===== src/rtl/instr_fetch_if.sv =====
// Instruction-memory read port, decode handshake and redirect/fault signals of instr_fetch.
// master = fetch sequencer side, slave = memory/decode/branch side.
interface instr_fetch_if #(
    parameter int ADDR_WIDTH = 8
);
    logic                  rd_en;
    logic [ADDR_WIDTH-1:0] rd_addr;
    logic [7:0]            mem_dout;
    logic [31:0]           instr;
    logic [ADDR_WIDTH-1:0] instr_addr;
    logic                  instr_valid;
    logic                  instr_ready;
    logic                  redirect_en;
    logic [ADDR_WIDTH-1:0] redirect_addr;
    logic                  fetch_fault;

    modport master (
        output rd_en, rd_addr, instr, instr_addr, instr_valid, fetch_fault,
        input  mem_dout, instr_ready, redirect_en, redirect_addr
    );

    modport slave (
        input  rd_en, rd_addr, instr, instr_addr, instr_valid, fetch_fault,
        output mem_dout, instr_ready, redirect_en, redirect_addr
    );
endinterface


===== src/rtl/instr_fetch.sv =====
// Byte-serial fetch: four 1-byte reads from a sync-read memory assembled into a little-endian word.
// Optional macro INSTR_FETCH_MISALIGN_TRAP_EN turns misaligned redirects into a sticky fault.
module instr_fetch #(
    parameter int                    ADDR_WIDTH   = 8,
    parameter logic [ADDR_WIDTH-1:0] RESET_VECTOR = '0
) (
    input logic           PC,
    input logic           rst,
    instr_fetch_if.master bus
);
    typedef enum logic [1:0] {IDLE, FETCH, VALID, FAULT} state_t;

    function automatic logic [ADDR_WIDTH-1:0] align4(input logic [ADDR_WIDTH-1:0] a);
        return {a[ADDR_WIDTH-1:2], 2'b00};
    endfunction

    localparam logic [ADDR_WIDTH-1:0] PC_INIT = align4(RESET_VECTOR);

    state_t                state;
    logic [2:0]            k;
    logic [2:0]            k_inc;
    logic [ADDR_WIDTH-1:0] fetch_pc;
    logic [ADDR_WIDTH-1:0] redirect_target;
    logic                  rd_en_q;
    logic [ADDR_WIDTH-1:0] rd_addr_q;
    logic [31:0]           instr_q;
    logic [ADDR_WIDTH-1:0] instr_addr_q;
    logic                  valid_q;
`ifdef INSTR_FETCH_MISALIGN_TRAP_EN
    logic                  fault_q;
`endif

    assign k_inc           = k + 3'd1;
    assign redirect_target = align4(bus.redirect_addr);

    always_ff @(posedge PC or posedge rst) begin
        if (rst) begin
            state        <= IDLE;
            k            <= '0;
            fetch_pc     <= PC_INIT;
            rd_en_q      <= 1'b0;
            rd_addr_q    <= PC_INIT;
            instr_q      <= '0;
            instr_addr_q <= PC_INIT;
            valid_q      <= 1'b0;
`ifdef INSTR_FETCH_MISALIGN_TRAP_EN
            fault_q      <= 1'b0;
`endif
        end else if (bus.redirect_en && state != FAULT) begin
            // Redirect beats the handshake: the presented word counts as consumed.
`ifdef INSTR_FETCH_MISALIGN_TRAP_EN
            if (bus.redirect_addr[1:0] != 2'b00) begin
                state   <= FAULT;
                k       <= '0;
                rd_en_q <= 1'b0;
                valid_q <= 1'b0;
                fault_q <= 1'b1;
            end else
`endif
            begin
                state     <= FETCH;
                k         <= '0;
                fetch_pc  <= redirect_target;
                rd_en_q   <= 1'b1;
                rd_addr_q <= redirect_target;
                valid_q   <= 1'b0;
            end
        end else begin
            case (state)
                IDLE: begin
                    state     <= FETCH;
                    k         <= '0;
                    rd_en_q   <= 1'b1;
                    rd_addr_q <= fetch_pc;
                end
                FETCH: begin
                    // Data for the read issued in cycle k-1 arrives during cycle k.
                    case (k)
                        3'd1:    instr_q[7:0]   <= bus.mem_dout;
                        3'd2:    instr_q[15:8]  <= bus.mem_dout;
                        3'd3:    instr_q[23:16] <= bus.mem_dout;
                        3'd4:    instr_q[31:24] <= bus.mem_dout;
                        default: ;
                    endcase
                    if (k == 3'd4) begin
                        state        <= VALID;
                        k            <= '0;
                        valid_q      <= 1'b1;
                        instr_addr_q <= fetch_pc;
                    end else begin
                        k <= k_inc;
                    end
                    if (k < 3'd3) begin
                        rd_en_q   <= 1'b1;
                        rd_addr_q <= fetch_pc + ADDR_WIDTH'(k_inc);
                    end else begin
                        rd_en_q <= 1'b0;
                    end
                end
                VALID: begin
                    if (bus.instr_ready) begin
                        state     <= FETCH;
                        k         <= '0;
                        fetch_pc  <= fetch_pc + ADDR_WIDTH'(4);
                        rd_en_q   <= 1'b1;
                        rd_addr_q <= fetch_pc + ADDR_WIDTH'(4);
                        valid_q   <= 1'b0;
                    end
                end
                default: ;
            endcase
        end
    end

    assign bus.rd_en       = rd_en_q;
    assign bus.rd_addr     = rd_addr_q;
    assign bus.instr       = instr_q;
    assign bus.instr_addr  = instr_addr_q;
    assign bus.instr_valid = valid_q;
`ifdef INSTR_FETCH_MISALIGN_TRAP_EN
    assign bus.fetch_fault = fault_q;
`else
    assign bus.fetch_fault = 1'b0;
`endif
endmodule


===== src/flat_wrapper.sv =====
// flat-port wrapper written by rule: the top's interface ports become plain ports
module instr_fetch_flat 
#(
    parameter int                    ADDR_WIDTH   = 8,
    parameter logic [ADDR_WIDTH-1:0] RESET_VECTOR = '0
)
  (PC, rst, bus_rd_en, bus_rd_addr, bus_instr, bus_instr_addr, bus_instr_valid, bus_fetch_fault, bus_mem_dout, bus_instr_ready, bus_redirect_en, bus_redirect_addr);
  instr_fetch_if #(.ADDR_WIDTH(ADDR_WIDTH)) bus_i ();
  input logic PC;
  input logic rst;
  output wire logic [$bits(bus_i.rd_en)-1:0] bus_rd_en;
  output wire logic [$bits(bus_i.rd_addr)-1:0] bus_rd_addr;
  output wire logic [$bits(bus_i.instr)-1:0] bus_instr;
  output wire logic [$bits(bus_i.instr_addr)-1:0] bus_instr_addr;
  output wire logic [$bits(bus_i.instr_valid)-1:0] bus_instr_valid;
  output wire logic [$bits(bus_i.fetch_fault)-1:0] bus_fetch_fault;
  input wire logic [$bits(bus_i.mem_dout)-1:0] bus_mem_dout;
  input wire logic [$bits(bus_i.instr_ready)-1:0] bus_instr_ready;
  input wire logic [$bits(bus_i.redirect_en)-1:0] bus_redirect_en;
  input wire logic [$bits(bus_i.redirect_addr)-1:0] bus_redirect_addr;
  assign bus_rd_en = bus_i.rd_en;
  assign bus_rd_addr = bus_i.rd_addr;
  assign bus_instr = bus_i.instr;
  assign bus_instr_addr = bus_i.instr_addr;
  assign bus_instr_valid = bus_i.instr_valid;
  assign bus_fetch_fault = bus_i.fetch_fault;
  assign bus_i.mem_dout = bus_mem_dout;
  assign bus_i.instr_ready = bus_instr_ready;
  assign bus_i.redirect_en = bus_redirect_en;
  assign bus_i.redirect_addr = bus_redirect_addr;
  instr_fetch #(.ADDR_WIDTH(ADDR_WIDTH), .RESET_VECTOR(RESET_VECTOR)) u_core (.PC(PC), .rst(rst), .bus(bus_i));
endmodule

===== config.mk =====
export PLATFORM = asap7
export DESIGN_NAME = instr_fetch_flat
export DESIGN_NICKNAME = d
export VERILOG_FILES = /design/src/rtl/instr_fetch_if.sv /design/src/rtl/instr_fetch.sv /design/src/flat_wrapper.sv
export SDC_FILE = /design/constraint.sdc
export NUM_CORES = 1
export LEC_CHECK = 0
export BUFFER_PORTS_ARGS = -buffer_cell BUFx2_ASAP7_75t_R
export CORE_AREA = 1 1 13.7 13.9
export CORNER = TC
export CTS_CLUSTER_SIZE = 8
export DETAILED_ROUTE_END_ITERATION = 8
export DIE_AREA = 0 0 14.7 14.9
export PLACE_DENSITY = 0.58
export SLEW_MARGIN = 25
export SYNTH_ARGS = -nofsm -noshare
export SYNTH_HDL_FRONTEND = slang
export SYNTH_SLANG_ARGS = --single-unit

===== constraint.sdc =====
# times in ps, capacitances in fF
create_clock -name PC -period 680 [get_ports PC]
set_input_delay 34 -clock PC [delete_from_list [all_inputs] [get_ports PC]]
set_output_delay 34 -clock PC [all_outputs]
set_load 0.5 [all_outputs]

==> results of run 1 <==
==> placed cells by master, fill, tap and decap left out, types with 2 or more instances in the layout <==
cell | Yosys | layout
BUFx2 | 16 | 74
INVx1 | 60 | 59
DFFASRHQNx1 | 59 | 59
TIEHIx1 | 1 | 59
OA21x2 | 50 | 50
NAND2x1 | 34 | 34
AO21x1 | 27 | 27
OR3x1 | 11 | 11
OAI21x1 | 10 | 10
NOR2x1 | 9 | 9
BUFx4 | 0 | 9
AND3x1 | 8 | 8
AO22x1 | 6 | 6
AND2x2 | 5 | 5
OR4x1 | 5 | 5
XNOR2x2 | 4 | 4
AO32x1 | 4 | 4
AOI21x1 | 4 | 4
TIELOx1 | 1 | 4
INVx3 | 0 | 3
OR2x2 | 2 | 2
AND4x1 | 2 | 2
OR5x1 | 2 | 2
AO221x1 | 2 | 2
OA211x2 | 2 | 2
AND5x1 | 2 | 2
INVx4 | 0 | 2
==> cell families (layout without fill, tap and decap cells) <==
family,after synthesis,in the layout,synth area share (%)
AO/OA/AOI/OAI,107,107,23.8
buffers and inverters,87,151,10.3
AND/OR/NAND/NOR,82,82,16.0
flip-flops,59,59,47.6
XOR/XNOR,5,5,1.71
other,2,63,0.186
adder cells (fa/ha/maj),1,1,0.435
==> sequential cells by signal, indices dropped and copies added (netlist names) <==
| signal | cells |
|---|---|
| u_core.k | 3 |
| u_core.state | 2 |
| u_core.fetch_pc | 6 |
| u_core.bus.instr | 32 |
| u_core.bus.rd_addr | 8 |
| u_core.bus.rd_en | 1 |
| u_core.bus.instr_valid | 1 |
| u_core.bus.instr_addr | 6 |
==> power breakdown <==
group          total [mW]  internal [mW]  switching (mW)  leakage, nW
Clock              0.0789         0.0381          0.0408         2.11
Sequential          0.211          0.170          0.0407         10.4
Combinational       0.244          0.136           0.107         25.4
==> stage by stage <==
| stage | util, % | power [mW] |
|---|---|---|
| global route | 35.8 | 0.559 |
| CTS | 35.7 | 0.539 |
| finish | 35.8 | 0.533 |
| detailed placement | 34.3 | 0.459 |
| floorplan | - | 0.402 |
| global placement | 34.3 | 0.457 |
==> worst max-delay path, cell delays in order, from the launching register on <==
cell         delay [ps]
DFFASRHQNx1         112
INVx1                47
AND3x1               68
NAND2x1              97
OA21x2               42
==> synthesized netlist by cell type <==
cell and instances:
INVx2 1, BUFx3 8, TIELOx1 1, OR3x2 1, OA22x2 1, OR5x1 2
AND4x1 2, OA211x2 2, BUFx2 16, OR2x2 2, OAI21x1 10, AND3x1 8
OR2x6 1, AO21x1 27, DFFASRHQNx1 59, OR4x1 5, BUFx6f 2, OAI22x1 1
AND2x2 5, FAx1 1, XOR2x2 1, TIEHIx1 1, AOI21x1 4, AO32x1 4
AO221x1 2, OR3x1 11, AND5x1 2, OA21x2 50, XNOR2x2 4, NAND2x1 34
INVx1 60, NOR2x1 9, AO22x1 6
==> worst paths after layout <==
path / start / to / slack [ps]
worst max-delay path: u_core.state[0] / u_core.bus.instr_addr[4] / 287
worst min-delay path: rst / u_core.bus.instr[31] / 10
worst max register to register: u_core.state[0] / u_core.bus.instr_addr[4] / 287
worst min register to register: u_core.bus.rd_en / u_core.bus.rd_en / 57
max in group asynchronous: rst / u_core.bus.instr[20] / 631
min in group PC: bus_redirect_addr[7] / u_core.fetch_pc[7] / 10
==> timing repair <==
item / in CTS / in global routing
setup endpoints to repair: 0 / 0
hold buffers: 8 / 1
endpoints found under the hold margin: 32 / 1
==> cell type report <==
type	instances	area [sq um]
Clock buffer	11	1.30
Timing Repair Buffer	74	5.39
Fill cell	807	103
Inverter	61	2.71
Multi-Input combinational cell	195	19.7
Sequential cell	59	22.4
Tie cell	63	2.76
Clock inverter	5	0.423
Tap cell	94	2.74
==> per-layer routing <==
metal,up-vias,wire (um)
M7,-,0
M4,37,104
M2,1901,403
M1,1293,-
M3,176,472
M6,0,0
M5,0,20
==> run_results.csv, run 1 <==
group,metric,value,unit
status,status,"completed",
critical_path,critPathMaxFanout,18,
die,coreArea,160,sq um
cells_and_area,drive_gt1_share,34.0,%
clock_network,clk_pin_slew,21,ps
global_route,m3_usage,10.8,%
power,p_leak,37.9,nW
route,ant_nets,0,
logic_synthesis,ys_types,33,
clock_network,cts_tree,"done",
global_route,use_m2,13.4,%
sta,fmax,2540,MHz
global_route,grt_overflow,0,
clock_network,clk_latency,62,ps
critical_path,worstPathRequired,724,ps
sta,hold-worst-slack,9.63,ps
cells_and_area,syn2layout_area_growth,22.1,%
global_route,grt_pass1_wl,1600,um
sta,setup_slack,287,ps
critical_path,arrival,437,ps
clock_network,postCtsSetupBuffers,0,
logic_synthesis,yosysTopAreaCell,"DFFASRHQNx1",
sta,finalSetupTns,0,ps
route,via_per_inst,6.06,
clock_network,cts-htree-levels,3,
critical_path,rr_worst_depth,4,
logic_synthesis,synthTopCellsByArea,"DFFASRHQNx1 48%, OA21x2 11%, NAND2x1 6.3%, INVx1 5.6%, AO21x1 5.0%",
critical_path,worstSetupEndpointType,"flop",
sta,post-route-min-period,393,ps
place,place_area,55.0,sq um
place,gp_congestion,0.547,
clock_network,cts.path.max_buffers,2,
place,dp_hpwl,708,um
route,drtIter0Drc,87,
cells_and_area,fin_nets,484,
power,vdd_drop_max,0.00174,V
global_route,grt_pass1_vias,3162,
clock_network,cts_root_buffer,"BUFx4",
place,io_buffers,65,
sta,slew_headroom,44.4,%
route,wl_per_cell,1.78,um
logic_synthesis,avgSynthCellArea,0.137,sq um
die,ios,71,
critical_path,cp-start-kind,"flop",
clock_network,cts.repair.resized,0,
global_route,gr-usage-all-layers,5.74,%
critical_path,worstSetupPathType,"flop to flop",
die,die_w,14.7,um
cells_and_area,final_area,57.4,sq um
global_route,grt_max_degree,60,
place,dp_cells,537,
global_route,busiest_layer,"M2",
sta,period_share,57.8,%
sta,setup_viol,0,
cells_and_area,stdcell_count,562,
route,wl,1000,um
logic_synthesis,ys_seq_area_share,47.6,%
logic_synthesis,ys_ff_latch,59,
route,first_pass_iters,4,
global_route,grt_util_m4,2.76,%
run,cap_viol_max_count,0,
logic_synthesis,syn_inst,343,
logic_synthesis,synth-warning-count,1,
power,power.density,9300,mW/mm^2
die,die_y,14.9,um
route,drcViolationCount,0,
sta,skew,3.77,ps
die,initial_core_util,29.3,%
cells_and_area,diodes,0,
route,route.vias.total,3407,
die,dieArea,219,sq um
sta,grt_setup_unrepaired,"no",
clock_network,clkSinkCount,59,
sta,finalMaxSlewViolations,0,
logic_synthesis,syn_area,47.0,sq um
clock_network,cts-buffers-inserted,9,
min_path,hold_class,"input pin to asynchronous set/reset pin",
die,core.rowCount,47,
place,place_ws,281,ps
logic_synthesis,synth_top_area_share,47.6,%
sta,hold_violations,0,
sta,tightest_slew,178,ps
Note: power is estimated with default switching activity, not from simulation.
==> inputs of run 2 (changes only) <==
==> constraint.sdc (replaced) <==
# times in ps, capacitances in fF
create_clock -name PC -period 400 [get_ports PC]
set_input_delay 20 -clock PC [delete_from_list [all_inputs] [get_ports PC]]
set_output_delay 20 -clock PC [all_outputs]
set_load 0.5 [all_outputs]
==> run 2 against run 1 <==
Against the previous run:
- final cell count up 4.4%
- highest routed layer unchanged
- clock skew down 0.22 ps
- clock-buffer cell count unchanged
- register-to-register slack worse by 230 ps
==> run_results.csv, run 2 (same netlist as run 1, synthesis figures left out) <==
group,metric,value,unit
status,status,"completed",
clock_network,clk_pin_slew,22,ps
cells_and_area,final_area,59.3,sq um
cells_and_area,syn2layout_area_growth,26.3,%
route,first_pass_iters,4,
clock_network,cts_tree,"done",
place,gp_congestion,0.543,
sta,hold-worst-slack,2.26,ps
route,drtIter0Drc,106,
clock_network,cts-htree-levels,3,
global_route,grt_pass1_vias,3191,
place,place_area,55.7,sq um
cells_and_area,final_common_cell,"BUFx2",
critical_path,worstSetupEndpointType,"flop",
critical_path,worstPathRequired,457,ps
sta,period_share,84.7,%
global_route,gr-usage-all-layers,5.83,%
cells_and_area,fillers,795,
die,coreArea,160,sq um
sta,slew_headroom,41.3,%
die,ios,71,
route,via_per_inst,6.05,
route,wl,1040,um
die,die_w,14.7,um
run,cap_viol_max_count,0,
place,dp_hpwl,707,um
critical_path,critPathMaxFanout,5,
die,dieArea,219,sq um
cells_and_area,finish.utilization,37.0,%
min_path,hp-start,"bus_redirect_addr[5]",
cells_and_area,drive_gt1_share,37.3,%
critical_path,worstSetupPathType,"flop to flop",
place,io_buffers,65,
sta,finalMaxSlewViolations,0,
cells_and_area,diodes,0,
power,vdd_drop_max,0.00285,V
sta,fmax,2950,MHz
power,p_leak,40.3,nW
clock_network,cts-buffers-inserted,9,
critical_path,rr_endpoint,"u_core.bus.rd_addr[7]",
sta,setup_slack,61.1,ps
die,die_y,14.9,um
place,place_ws,66.9,ps
sta,finalSetupTns,0,ps
clock_network,cts.path.max_buffers,2,
critical_path,r2r_start,"u_core.k[1]",
critical_path,rrSetupSlack,61,ps
clock_network,postCtsSetupBuffers,0,
clock_network,clk_latency,62,ps
cells_and_area,fin_nets,509,
route,ant_nets,0,
sta,post-route-min-period,339,ps
global_route,grt_max_degree,60,
route,route.vias.total,3549,
power,power.density,15500,mW/mm^2
sta,hold_violations,0,
global_route,grt_pass1_wl,1630,um
critical_path,cp-endpoint,"u_core.bus.rd_addr[7]",
die,initial_core_util,29.3,%
sta,grt_setup_unrepaired,"no",
sta,skew,3.55,ps
cells_and_area,largest_reg_flops,32,
clock_network,cts_root_buffer,"BUFx4",
power,totalPowerFinal,921,uW
route,wl_per_cell,1.78,um
critical_path,rr_worst_depth,7,
critical_path,setup.worst_path.start,"u_core.k[1]",
critical_path,cp-start-kind,"flop",
clock_network,clkSinkCount,59,
critical_path,arrival,396,ps
sta,tightest_slew,188,ps
min_path,hold_class,"input pin to flop",
route,drcViolationCount,0,
sta,setup_viol,0,
die,core.rowCount,47,
cells_and_area,stdcell_count,587,
global_route,grt_overflow,0,
place,dp_cells,545,
cells_and_area,layout_common_cells,"91 x BUFx2, 59 x INVx1, 59 x DFFASRHQNx1, 59 x TIEHIx1, 50 x OA21x2",
[run 2: cell count changes in the layout (fill, tap and decap cells not counted), sizes merged]
cell  before  now
BUF       85  110
[run 2: final cells by class]
class                      count  area (sq um)  share of cell area, %
sequential                    59          22.4                   37.7
multi-input combinational    195          19.7                   33.2
timing repair buffer          99          7.33                   12.4
tie                           63          2.76                   4.65
tap                           94          2.74                   4.62
inverter                      61          2.71                   4.57
clock buffer                  11          1.30                   2.19
clock inverter                 5         0.423                  0.713
[run 2: timing repair]
item                      CTS  global route
gates resized for setup     0             0
hold endpoints to repair   68            19
hold buffers               21             5
[run 2: routing by layer]
metal / share of wire [%] / wire (um) / track usage [%]
M2: 40 / 421 / 13.7
M3: 48 / 497 / 11.0
M4: 9.9 / 103 / 2.41
M5: 2.0 / 21 / 1.51
M6: 0 / 0 / 0
M7: 0 / 0 / 0
[run 2: worst min-delay path by stage]
stage,slack (ps),depth (start not counted),end
after global routing,1,4,u_core.fetch_pc[5]
after detailed placement,53,2,u_core.bus.instr[9]
final,2,4,u_core.fetch_pc[5]
after floorplan,31,1,u_core.bus.instr[0]
after CTS,0.002,3,u_core.bus.instr[19]
after global placement,53,2,u_core.bus.instr[15]
[run 2: critical path, stage by stage, from the launching register on]
cell	delay (ps)
DFFASRHQNx1	67
NOR2x1	23
XNOR2x2	31
FAx1	38
OR5x1	66
OA22x2	37
OR4x1	39
AO32x1	32
[run 2: power breakdown]
part           internal (mW)  switching (mW)  total [mW]
Combinational          0.242           0.202       0.444
Clock                 0.0648          0.0706       0.135
Sequential             0.289          0.0535       0.342
==> inputs of run 3 (changes only) <==
--- a/config.mk
+++ b/config.mk
@@ -11,7 +11,7 @@
 export CTS_CLUSTER_SIZE = 8
 export DETAILED_ROUTE_END_ITERATION = 8
 export DIE_AREA = 0 0 14.7 14.9
-export PLACE_DENSITY = 0.58
+export PLACE_DENSITY = 0.6
 export SLEW_MARGIN = 25
 export SYNTH_ARGS = -nofsm -noshare
 export SYNTH_HDL_FRONTEND = slang
==> constraint.sdc (replaced) <==
# times in ps, capacitances in fF
create_clock -name PC -period 300 [get_ports PC]
set_input_delay 15 -clock PC [delete_from_list [all_inputs] [get_ports PC]]
set_output_delay 15 -clock PC [all_outputs]
set_load 0.5 [all_outputs]
==> run 3 against run 2 <==
Against the previous run:
- the flow now finishes with violations (setup timing)
- non-clock buffer count up 18
- critical path depth up 2
- clock-buffer cell count up 2
- clock skew about the same
- utilization up 1.0 points
- first-iteration DRC count up 27%
- register-to-register slack worse by 62 ps
- critical endpoint is now u_core.bus.rd_addr[4]
- largest cell class unchanged
- largest power group unchanged
- highest routed layer unchanged
==> run_results.csv, run 3 (same netlist as run 1, synthesis figures left out) <==
group,metric,value,unit
die,die_y,14.9,um
power,vdd_drop_max,0.00363,V
global_route,use_m2,14.3,%
sta,hold_violations,0,
global_route,gr-usage-all-layers,5.98,%
place,dp_hpwl,759,um
clock_network,cts_tree,"done",
critical_path,rr_endpoint,"u_core.bus.rd_addr[4]",
route,ant_nets,0,
clock_network,cts.repair.resized,0,
power,p_leak,43.2,nW
clock_network,cts.path.max_buffers,2,
cells_and_area,final_area,61.0,sq um
die,ios,71,
cells_and_area,diodes,0,
sta,fmax,3330,MHz
clock_network,clk_latency,61,ps
die,coreArea,160,sq um
cells_and_area,regArea,22.4,sq um
critical_path,worstPathRequired,342,ps
clock_network,clkSinkCount,59,
global_route,grt_pass1_vias,3367,
critical_path,worstSetupPathType,"flop to flop",
critical_path,rr_worst_depth,9,
global_route,grt_util_m4,2.55,%
place,io_buffers,65,
global_route,m3_usage,11.3,%
cells_and_area,fillers,798,
cells_and_area,final_common_cell,"BUFx2",
clock_network,cts_root_buffer,"BUFx4",
global_route,grt_max_degree,34,
clock_network,cts-htree-levels,3,
global_route,grt_overflow,0,
global_route,grt_pass1_wl,1700,um
critical_path,arrival,342,ps
route,via_per_inst,5.95,
die,dieArea,219,sq um
route,wl,1050,um
place,place_ws,-8.92,ps
min_path,hold_class,"input pin to flop",
sta,finalMaxSlewViolations,0,
route,wl_per_cell,1.73,um
min_path,hp-start,"bus_instr_ready",
clock_network,cts-buffers-inserted,9,
min_path,whs_path_depth,4,
critical_path,setup.worst_path.start,"u_core.k[1]",
status,violations,"setup timing",
critical_path,cp-start-kind,"flop",
sta,skew,3.58,ps
run,cap_viol_max_count,0,
min_path,hold_end,"u_core.bus.instr_valid",
sta,setup_viol,1,
cells_and_area,multi_input_area,19.7,sq um
route,drcViolationCount,0,
sta,setup_slack,-0.558,ps
critical_path,critPathMaxFanout,3,
sta,hold-worst-slack,9.13,ps
status,status,"complete, but fails checks",
route,drtIter0Drc,135,
die,die_w,14.7,um
route,route.vias.total,3597,
sta,post-route-min-period,301,ps
sta,slew_headroom,59.7,%
place,gp_congestion,0.556,
cells_and_area,layout_common_cells,"93 x BUFx2, 59 x INVx1, 59 x DFFASRHQNx1, 59 x TIEHIx1, 50 x OA21x2",
sta,period_share,100,%
route,first_pass_iters,3,
critical_path,worstSetupEndpointType,"flop",
critical_path,r2r_start,"u_core.k[1]",
die,initial_core_util,29.3,%
sta,grt_setup_unrepaired,"yes",
power,power.density,20600,mW/mm^2
place,place_area,57.1,sq um
global_route,busiest_layer,"M2",
cells_and_area,largest_reg_flops,32,
cells_and_area,syn2layout_area_growth,29.8,%
sta,tightest_slew,129,ps
cells_and_area,fin_nets,527,
cells_and_area,drive_gt1_share,39.7,%
clock_network,clk_pin_slew,21,ps
critical_path,rrSetupSlack,-0.6,ps
die,core.rowCount,47,
## run 3: timing repair
action / 4_1_cts / 5_1_grt
pin swaps: 5 / 3
setup endpoints to repair: 4 / 4
hold buffers: 26 / 0
setup buffers: 2 / 1
hold endpoints to repair: 67 / 0
## run 3: power breakdown
group | internal, mW | switching, mW | total, mW
sequential | 0.385 | 0.0692 | 0.454
combinational | 0.344 | 0.280 | 0.625
clock | 0.0921 | 0.0866 | 0.179
## run 3: worst max-delay path by stage
stage	to	depth (start not counted)	slack (ps)
final	u_core.bus.rd_addr[4]	9	-0.6
after global placement	u_core.bus.rd_addr[6]	7	-5
after CTS	u_core.bus.rd_addr[6]	7	0.09
after floorplan	u_core.bus.rd_addr[6]	8	-26
after detailed placement	u_core.bus.rd_addr[6]	7	-9
after global routing	u_core.bus.rd_addr[4]	9	-6
## run 3: cell type report
type	count	area share [%]
tie	63	4.52
timing repair buffer	117	14.7
multi-input combinational	195	32.4
clock inverter	3	0.383
sequential	59	36.7
clock buffer	13	2.42
inverter	61	4.42
tap	94	4.50
## run 3: metrics by stage
step                TNS, ps  power (mW)  cells  util [%]
floorplan             -71.7       0.918    404         -
global placement      -11.5        1.08    560      35.6
detailed placement    -25.0        1.08    560      35.6
CTS                       0        1.27    604      38.0
global route          -13.0        1.31    605      38.0
finish               -0.558        1.26    605      38.0
## run 3: metal layers
metal  routed length (um)  vias up
M7                      0        -
M6                      0        0
M5                     16        0
M4                    103       28
M3                    500      192
M2                    428     1998
M1                      -     1379
## run 3: worst max-delay path: stages, from the launching register on
cell	delay, ps
DFFASRHQNx1	72
NOR2x2	17
XNOR2x2	40
FAx1	26
BUFx3	28
NOR2x1	10
OR3x1	27
AND3x1	16
OA211x2	32
AOI21x1	13
